### src/rtl/pipe_stage_buf.sv
// Elastic pipeline-stage register with a 2-entry skid buffer.
// The head (main) entry drives the outputs; the skid entry absorbs the one
// beat that can arrive while downstream stalls, so in_ready is a pure register.
// Bubbles present zero control (and optionally zero data) to the next stage.
module pipe_stage_buf #(
  parameter int CTRL_W    = 12,
  parameter int DATA_W    = 175,
  parameter int ZERO_DATA = 1,
  parameter int CNT_W     = 16
) (
  input  logic              clk,
  input  logic              rst,
  input  logic              flush,
  input  logic              in_valid,
  output logic              in_ready,
  input  logic [CTRL_W-1:0] in_ctrl,
  input  logic [DATA_W-1:0] in_data,
  output logic              out_valid,
  input  logic              out_ready,
  output logic [CTRL_W-1:0] out_ctrl,
  output logic [DATA_W-1:0] out_data,
  output logic [1:0]        occupancy,
  output logic [CNT_W-1:0]  bubble_cnt
);

  logic              main_vld_q, main_vld_d;
  logic              skid_vld_q, skid_vld_d;
  logic              in_ready_q;
  logic [CTRL_W-1:0] main_ctrl_q, main_ctrl_d;
  logic [CTRL_W-1:0] skid_ctrl_q, skid_ctrl_d;
  logic [DATA_W-1:0] main_data_q, main_data_d;
  logic [DATA_W-1:0] skid_data_q, skid_data_d;
  logic [CNT_W-1:0]  bubble_cnt_q, bubble_cnt_d;
  logic              accept;
  logic              rel;

  // Next-state for entries and bubble counter; flush wins over accept/release.
  always_comb begin
    accept       = in_valid & in_ready_q;
    rel          = main_vld_q & out_ready;
    main_vld_d   = main_vld_q;
    skid_vld_d   = skid_vld_q;
    main_ctrl_d  = main_ctrl_q;
    main_data_d  = main_data_q;
    skid_ctrl_d  = skid_ctrl_q;
    skid_data_d  = skid_data_q;
    bubble_cnt_d = bubble_cnt_q;

    if (flush) begin
      // Payload registers are left untouched so a held out_data survives.
      main_vld_d = 1'b0;
      skid_vld_d = 1'b0;
    end else if (rel) begin
      if (skid_vld_q) begin
        // in_ready is low whenever skid is full, so no accept can coincide.
        main_vld_d  = 1'b1;
        main_ctrl_d = skid_ctrl_q;
        main_data_d = skid_data_q;
        skid_vld_d  = 1'b0;
      end else if (accept) begin
        main_vld_d  = 1'b1;
        main_ctrl_d = in_ctrl;
        main_data_d = in_data;
      end else begin
        main_vld_d = 1'b0;
      end
    end else if (accept) begin
      if (!main_vld_q) begin
        main_vld_d  = 1'b1;
        main_ctrl_d = in_ctrl;
        main_data_d = in_data;
      end else begin
        skid_vld_d  = 1'b1;
        skid_ctrl_d = in_ctrl;
        skid_data_d = in_data;
      end
    end

    if (out_ready && !main_vld_q && (bubble_cnt_q != {CNT_W{1'b1}})) begin
      bubble_cnt_d = bubble_cnt_q + CNT_W'(1);
    end
  end

  // Control state: valid bits, registered ready and bubble counter.
  always_ff @(posedge clk) begin
    if (rst) begin
      main_vld_q   <= 1'b0;
      skid_vld_q   <= 1'b0;
      in_ready_q   <= 1'b1;
      bubble_cnt_q <= '0;
    end else begin
      main_vld_q   <= main_vld_d;
      skid_vld_q   <= skid_vld_d;
      in_ready_q   <= !skid_vld_d;
      bubble_cnt_q <= bubble_cnt_d;
    end
  end

  // Payload registers; head data only needs clearing when it is not masked.
  always_ff @(posedge clk) begin
    main_ctrl_q <= main_ctrl_d;
    skid_ctrl_q <= skid_ctrl_d;
    skid_data_q <= skid_data_d;
    if (rst && (ZERO_DATA == 0)) begin
      main_data_q <= '0;
    end else begin
      main_data_q <= main_data_d;
    end
  end

  assign in_ready   = in_ready_q;
  assign out_valid  = main_vld_q;
  assign out_ctrl   = main_vld_q ? main_ctrl_q : '0;
  assign out_data   = ((ZERO_DATA != 0) && !main_vld_q) ? '0 : main_data_q;
  assign occupancy  = {1'b0, main_vld_q} + {1'b0, skid_vld_q};
  assign bubble_cnt = bubble_cnt_q;

endmodule

### config.mk
export PLATFORM = asap7
export DESIGN_NAME = pipe_stage_buf
export DESIGN_NICKNAME = d
export VERILOG_FILES = /design/src/rtl/pipe_stage_buf.sv
export SDC_FILE = /design/constraint.sdc
export NUM_CORES = 1
export LEC_CHECK = 0
export BUFFER_PORTS_ARGS = -buffer_cell BUFx2_ASAP7_75t_R
export CAP_MARGIN = 10
export CORE_MARGIN = 3
export CORE_UTILIZATION = 50
export CORNER = TC
export CTS_CLUSTER_SIZE = 20
export DETAILED_ROUTE_END_ITERATION = 16
export PLACE_DENSITY_LB_ADDON = 0.08
export SLEW_MARGIN = 20
export SYNTH_ARGS = -nofsm -noshare
export SYNTH_HDL_FRONTEND = slang
export SYNTH_SLANG_ARGS = --single-unit
### constraint.sdc
# times in ps, capacitances in fF
create_clock -name clk -period 230 [get_ports clk]
set_input_delay 11.5 -clock clk [delete_from_list [all_inputs] [get_ports clk]]
set_output_delay 11.5 -clock clk [all_outputs]
set_load 5 [all_outputs]
==> results.yml, run 1 <==
drt:
  viasPerCell: 7.27
  postRouteWirelength_um: 8360
  drc: 0
  wl_per_cell_um: 2.50
  wl_m2_um: 2830
  drt_first_pass_iters: 4
  antenna_left: 0
  first_iter_violations: 559
  route.m3.wl_um: 3940
  vias: 24300
  m4_length_um: 1090
global_route:
  grt_pass1_wl_um: 11500
  grt_overflow: 0
  grt_usage_pct: 10.2
  grt_pass1_vias: 21100
  grt_max_degree: 85
finish:
  regArea_sq_um: 115
  instances_no_fill: 3348
  multi_input_area_sq_um: 141
  fin_area_sq_um: 388
  final_nets: 3356
  final_core_util_pct: 72.7
  antenna_cells: 0
  areaGrowthSynthToFinish_pct: 42.9
  drive_gt1_share_pct: 50.8
  fill_cells: 2333
sta:
  worst_slack_ps: -79.5
  report.final.slew_viol_count: 0
  timing.fmax_mhz: 3230
  skew_ps: 10.5
  tightest_slew_ps: 181
  setup_viol: 590
  finalCriticalPeriod_ps: 310
  final.period_utilization_pct: 135
  slew-limit-headroom_pct: 43.4
  final_hold_viol_count: 0
  rsz0062_at_grt: "true"
die:
  fp-row-count: 85
  die_area_sq_um: 859
  start_util_pct: 50.9
  pin_count: 399
  coreArea_sq_um: 534
  die_h_um: 29.3
  die_w_um: 29.3
clock_network:
  cts_tree: "done"
  cts_buffer_depth: 3
  tritoncts_num_sinks: 393
  clk_latency_ps: 96
  htree_num_levels: 1
  numCtsBuffers: 24
  root_buffer: "BUFx8"
  clk_pin_slew_ps: 17
logic_synthesis:
  syn_inst: 2017
  synth_fp_nets: 2209
  ys_warn_count: 1
  avgSynthCellArea_sq_um: 0.135
  synthFlopType: "DFFHQNx1"
  ys_async_sr_fraction_pct: 0
  synthesis.area_sq_um: 272
  ys_types: 33
  synth-seq-cells: 393
  seq_area_frac_synth_pct: 42.2
placed_design:
  dp.final_hpwl_um: 5220
  port_buffers: 398
  dp_cells: 2495
  place.gp.congestion: 0.570
  place_area_sq_um: 305
flow_run:
  drv_cap: 0
outcome:
  violations: "negative setup slack"
  outcome: "finished with violations"
power:
  p_leak_uw: 0.380
  ir_drop_uv: 6910
  report.power.total_uw: 5930
  p_per_area_nw_per_um2: 15300
worst_setup_path:
  rrSetupSlack_ps: -80
  cp.arrival_ps: 393
  required_ps: 314
  path_max_fanout: 26
  crit_type: "flip-flop to flip-flop"
  critPathLaunchType: "flip-flop"
  cp-end-kind: "flip-flop"
hold_path:
  hold_class: "input port to flip-flop"
critical path, stage by stage (launching register included):
cell and delay, ps:
DFFHQNx3 80, BUFx6f 30, BUFx3 20, INVx2 8, AND5x2 39, BUFx6f 25, BUFx6f 33, NOR2x1 19
AO21x1 25
cell usage in the layout (no fill, tap or decap), drive strengths merged, types with 3 or more instances in the layout:
cell type and count:
OR2 4, INV 27, OR5 4, OR4 7, AOI21 377, OR3 9, OAI21 4, NAND2 4
BUF 1375, DFFHQN 393, AO21 193, OA211 191, AND3 192, NOR2 380, NOR3 3
path summary, 6_finish.rpt:
path,start,end,cells after the start
max,out_valid,skid_data_q[60],8
max reg2reg,out_valid,skid_data_q[60],8
min reg2reg,main_data_q[151],main_data_q[151],1
min,in_data[157],skid_data_q[157],6
routing by layer:
metal | vias to the layer above | track usage, %
M1 | 9331 | -
M2 | 13000 | 21.7
M3 | 1700 | 19.7
M4 | 326 | 4.89
M5 | 8 | 3.48
M6 | 0 | 0
M7 | - | 0
stage by stage:
step | setup slack, ps | hold WS [ps] | TNS [ps]
2_1_floorplan | -31.7 | 19.7 | -5379
3_3_place_gp | -34.6 | 38.7 | -11337
3_5_place_dp | -38.4 | 39.0 | -12795
4_1_cts | -79.4 | -38.7 | -32112
5_1_grt | -89.1 | 2.20 | -43038
6_report | -79.5 | 5.71 | -37715
synth_stat cells, types with 4 or more instances:
library cell  number  area share [%]
OA211x2          191             8.2
OR3x1              9            0.29
OR4x1              6            0.23
OAI21x1            4            0.17
AO21x1           193             6.2
AOI21x1          377              16
BUFx2            161             4.3
NOR2x1           379              12
OR2x2              4            0.13
AND3x1           192             6.2
BUFx3             50             1.6
DFFHQNx1         393              42
OR5x1              4            0.17
INVx1             26            0.42
registers in the layout, summed over array words and instances (netlist names):
register and count:
main_data_q 175, skid_data_q 175, bubble_cnt 16, main_ctrl_q 12, skid_ctrl_q 12, in_ready 1
out_valid 1, skid_vld_q 1
timing repair:
| action | in CTS | in global routing |
|---|---|---|
| gates cloned | 5 | 15 |
| gates resized for setup | 212 | 166 |
| hold buffers | 511 | 252 |
| setup buffers | 9 | 21 |
| hold endpoints to repair | 389 | 251 |
| endpoints found under the setup margin | 593 | 597 |
| pin swaps | 1 | 10 |
where the power goes:
| group | internal [uW] | switching (uW) | total, uW |
|---|---|---|---|
| clock network | 798 | 718 | 1520 |
| logic | 772 | 610 | 1380 |
| registers | 2690 | 346 | 3030 |
| total | 4260 | 1670 | 5930 |
cell families after synthesis:
logic type      Yosys count  synth area share [%]
compound gates          775                  31.4
xor+xnor                  1                0.0590
buf+inv                 242                  6.56
flops                   393                  42.2
simple gates            606                  19.8
final cells by class:
type | count | share of cell area [%]
clock buffer | 39 | 2.31
multi-input combinational | 1382 | 36.3
sequential | 393 | 29.5
clock inverter | 1 | 0.105
inverter | 27 | 0.312
timing repair buffer | 1336 | 30.2
tap | 170 | 1.28
(Power assumes the default switching activity.)
==> run 2: changes to the inputs <==
--- a/config.mk
+++ b/config.mk
@@ -10,6 +10,7 @@
 export CORE_MARGIN = 3
 export CORE_UTILIZATION = 50
 export CORNER = TC
+export CTS_BUF_LIST = BUFx4_ASAP7_75t_R BUFx8_ASAP7_75t_R BUFx16f_ASAP7_75t_R
 export CTS_CLUSTER_SIZE = 20
 export DETAILED_ROUTE_END_ITERATION = 16
 export PLACE_DENSITY_LB_ADDON = 0.08
==> constraint.sdc (replaced) <==
# times in ps, capacitances in fF
create_clock -name clk -period 350 [get_ports clk]
set_input_delay 17.5 -clock clk [delete_from_list [all_inputs] [get_ports clk]]
set_output_delay 17.5 -clock clk [all_outputs]
set_load 1 [all_outputs]
==> run 2 against run 1 <==
The run ends with max-slew violations, negative setup slack unresolved. Clock skew shrank 0.71 ps. Clock-buffer cell count shrank 2. Worst setup slack gained 36 ps. First-iteration DRC count shrank 9.7%. Critical path depth shrank 1. Sequential power shrank 35%. Clock power shrank 34%. Final cell count shrank 3.9%.
==> results.yml, run 2 (same netlist as run 1, synthesis figures left out) <==
finish:
  final_nets: 3225
  drive_gt1_share_pct: 47.7
  mostFrequentLayoutCell: "BUFx2"
  areaGrowthSynthToFinish_pct: 33.0
  final_cell_mix: "BUFx2 (1157), DFFHQNx1 (392), NOR2x1 (378)"
  fin_area_sq_um: 361
  antenna_cells: 0
global_route:
  gr-usage-m3_pct: 18.8
  grt_usage_pct: 9.83
  use_m2_pct: 21.1
  grt_max_degree: 117
  grt_pass1_vias: 20200
  busiest_layer: "M2"
  grt_pass1_wl_um: 11100
  grtUsagem4_pct: 4.73
  grt_overflow: 0
clock_network:
  numCtsBuffers: 24
  cts_buffer_depth: 3
  cts_tree: "done"
  clk_latency_ps: 96
  tritoncts_num_sinks: 393
  clk_pin_slew_ps: 16
  root_buffer: "BUFx8"
  htree_num_levels: 1
outcome:
  outcome: "finished with violations"
  violations: "max-slew violations, negative setup slack"
drt:
  viasPerCell: 7.21
  antenna_left: 0
  wl_per_cell_um: 2.39
  first_iter_violations: 505
  drt_first_pass_iters: 5
  drc: 0
  postRouteWirelength_um: 7700
  vias: 23200
sta:
  final.period_utilization_pct: 112
  slew-limit-headroom_pct: -0.770
  whs_ps: 6.17
  setup_viol: 53
  final_hold_viol_count: 0
  tightest_slew_ps: 322
  fin_setup_tns_ps: -956
  timing.fmax_mhz: 2540
  worst_slack_ps: -43.6
  skew_ps: 9.80
  finalCriticalPeriod_ps: 394
  report.final.slew_viol_count: 6
worst_setup_path:
  cp-end-kind: "flip-flop"
  rrSetupSlack_ps: -44
  critPathLaunchType: "flip-flop"
  crit_type: "flip-flop to flip-flop"
  path_max_fanout: 99
  required_ps: 427
  cp.arrival_ps: 470
die:
  die_area_sq_um: 859
  coreArea_sq_um: 534
  die_h_um: 29.3
  fp-row-count: 85
  die_w_um: 29.3
  start_util_pct: 50.9
  pin_count: 399
placed_design:
  port_buffers: 398
  dp.final_hpwl_um: 4900
  pre_cts_slack_ps: 42.8
  place_area_sq_um: 295
  place.gp.congestion: 0.562
power:
  p_leak_uw: 0.317
  p_per_area_nw_per_um2: 10800
  report.power.total_uw: 3920
  ir_drop_uv: 4500
flow_run:
  drv_cap: 0
hold_path:
  hold_class: "input port to flip-flop"
==> run 2: worst paths after layout <==
check	cells past startpoint	end	start
setup / recovery	7	main_data_q[125]	out_valid
hold / removal	6	skid_vld_q	flush
setup reg to reg	7	main_data_q[125]	out_valid
hold reg to reg	1	main_data_q[64]	main_data_q[64]
==> run 2: what timing repair did <==
action,in CTS,in global routing
resized for setup,7,14
setup buffers,2,6
pin swaps,0,4
hold endpoints to repair,389,358
gates cloned,0,1
hold buffers,491,270
setup endpoints to repair,147,151
==> run 2: final cells by class <==
type                    count  area, sq um
clock buffers              37         9.03
clock inverters             3        0.452
fillers                  2637          173
inverters                  27         1.20
multi-input cells        1382          139
flip-flops and latches    393          115
well taps                 170         4.96
repair buffers           1205         91.8
==> run 2: power by group <==
group / leakage (uW) / switching [uW] / internal (uW)
clock: 0.0141 / 470 / 537
combinational: 0.213 / 368 / 559
sequential: 0.0896 / 218 / 1770
==> run 2: routing by layer <==
metal / wire length [um] / part of all wire [%]
M2: 2670 / 35
M3: 3560 / 46
M4: 1010 / 13
M5: 459 / 6.0
M6: 1 / 0.013
M7: 0 / 0
==> run 2: stage by stage <==
stage	std cells	util, %
global placement	2407	55.2
finish	3217	67.7
detailed placement	2407	55.2
global route	3217	67.7
CTS	2940	63.7
floorplan	2017	-
==> run 2: critical path, stage by stage (launching register included) <==
cell	delay (ps)
DFFHQNx3	68
BUFx3	25
NOR2x2	10
BUFx3	31
BUFx10	37
AND3x1	56
OA211x2	34
AOI21x1	15
==> run 3: changes to the inputs <==
==> constraint.sdc (replaced) <==
# times in ps, capacitances in fF
create_clock -name clk -period 470 [get_ports clk]
set_input_delay 23.5 -clock clk [delete_from_list [all_inputs] [get_ports clk]]
set_output_delay 23.5 -clock clk [all_outputs]
set_load 1 [all_outputs]
==> run 3 against run 2 <==
The run now ends clean. Worst setup slack improved by 85 ps. Sequential share of layout area up 1.3 points. Die area unchanged. Global-route usage hardly changed. Non-clock buffer count is 191 lower. Power down 28%. First-iteration DRC count grew 22%. Register-to-register slack improved by 120 ps. Clock power fell by 34%. Largest cell class unchanged.
==> results.yml, run 3 (same netlist as run 1, synthesis figures left out) <==
outcome:
  outcome: "finished, final reports clean"
worst_setup_path:
  crit_type: "flip-flop to output pin"
  cp.arrival_ps: 405
  worst_path_max_delay_cell: "DFFHQNx3"
  worstPathCellList: "BUFx10, BUFx24, NOR2x1, BUFx2"
  crit_family: "buffers and inverters"
  worst_path_largest_cell_delay_ps: 88
  required_ps: 447
  cp-end-kind: "output pin"
  crit_buf_inv: 3
  critPathLaunchType: "flip-flop"
  path_max_fanout: 58
  rrSetupSlack_ps: 75
finish:
  multi_input_area_sq_um: 139
  mostFrequentLayoutCell: "BUFx2"
  final_cell_mix: "BUFx2 (976), DFFHQNx1 (392), NOR2x1 (379)"
  final_nets: 3033
  regArea_sq_um: 115
  antenna_cells: 0
  areaGrowthSynthToFinish_pct: 27.7
  fill_cells: 2828
  drive_gt1_share_pct: 44.0
drt:
  postRouteWirelength_um: 7420
  vias: 22300
  drt_first_pass_iters: 4
  antenna_left: 0
  viasPerCell: 7.39
  first_iter_violations: 616
  drc: 0
  wl_per_cell_um: 2.46
placed_design:
  pre_cts_slack_ps: 117
  dp.final_hpwl_um: 4680
  place.gp.congestion: 0.559
  port_buffers: 398
clock_network:
  clk_pin_slew_ps: 21
  htree_num_levels: 1
  numCtsBuffers: 23
  cts_buffer_depth: 3
  cts_tree: "done"
  tritoncts_num_sinks: 393
  root_buffer: "BUFx8"
  clk_latency_ps: 96
flow_run:
  drv_cap: 0
die:
  coreArea_sq_um: 534
  pin_count: 399
  die_area_sq_um: 859
  start_util_pct: 50.9
  die_h_um: 29.3
  fp-row-count: 85
  die_w_um: 29.3
global_route:
  grt_usage_pct: 9.82
  grt_overflow: 0
  grt_max_degree: 188
  grt_pass1_wl_um: 11100
  grt_pass1_vias: 20100
sta:
  setup_viol: 0
  worst_slack_ps: 41.8
  fin_setup_tns_ps: 0
  whs_ps: 0.877
  skew_ps: 10.3
  final_hold_viol_count: 0
  finalCriticalPeriod_ps: 428
  slew-limit-headroom_pct: 22.1
  report.final.slew_viol_count: 0
  timing.fmax_mhz: 2340
  rsz0062_at_grt: "false"
  tightest_slew_ps: 249
  final.period_utilization_pct: 91.1
power:
  internal_power_uw: 2050
  seqPwrFrac_pct: 52.5
  p_leak_uw: 0.303
  p_per_area_nw_per_um2: 8110
  switching_share_pct: 27.0
  power_frac_comb_pct: 23.6
  p_sw_uw: 759
  p_clk_share_pct: 23.9
  ir_drop_uv: 3190
hold_path:
  hold_class: "input port to flip-flop"
## run 3: cell count changes in the layout (fill, tap and decap cells not counted), moves of 2 or more
cell     delta
BUFx2     -181
BUFx6f     -11
BUFx24      +8
BUFx4       -6
BUFx10      -3
BUFx16f     -3
BUFx3       -2
## run 3: tightest hold or removal path, delay by kind of cell
family | cells | cell delay (ps)
buffers and inverters | 4 | 68
AOI/OAI and AO/OA | 1 | 20
## run 3: worst paths after layout
| path | startpoint | endpoint | cells past startpoint |
|---|---|---|---|
| worst max-delay path | out_valid | out_ctrl[7] | 4 |
| worst min-delay path | in_data[163] | skid_data_q[163] | 5 |
| worst max register to register | out_valid | skid_data_q[120] | 6 |
| worst min register to register | main_data_q[33] | main_data_q[33] | 1 |
## run 3: layer usage
metal	vias to the layer above	track usage (%)	wire, um	share of wire, %
M3	1354	18.6	3400	46
M5	2	3.54	443	6.0
M7	-	0	0	0
M4	267	4.31	973	13
M1	8674	-	-	-
M2	12000	21.6	2610	35
M6	2	0	0	0
## run 3: layout make-up
type / count / share of cell area (%)
Clock buffer: 28 / 2.19
Timing Repair Buffer: 1014 / 22.8
Sequential cell: 393 / 33.0
Inverter: 27 / 0.345
Multi-Input combinational cell: 1382 / 40.2
Tap cell: 170 / 1.43
## run 3: repair_timing
| item | in CTS | in global routing |
|---|---|---|
| hold endpoints to repair | 389 | 72 |
| gates resized for setup | 0 | 0 |
| setup buffers | 0 | 0 |
| setup endpoints to repair | 0 | 0 |
| hold buffers | 486 | 93 |
## run 3: stage by stage
step	cells	area, sq um	total power (uW)	utilization (%)
4_1_cts	2911	336	2780	62.9
2_1_floorplan	2017	272	1870	-
5_1_grt	3014	347	2890	64.9
3_5_place_dp	2397	293	1970	54.8
6_report	3014	347	2810	64.9
3_3_place_gp	2397	293	1960	54.8
## run 3: power groups by stage
stage          Combinational [uW]  Sequential [uW]  Clock [uW]
5_1_grt                       700             1490         705
2_1_floorplan                 379             1490           0
6_report                      665             1480         671
4_1_cts                       626             1480         678
3_5_place_dp                  466             1510           0
3_3_place_gp                  460             1500           0
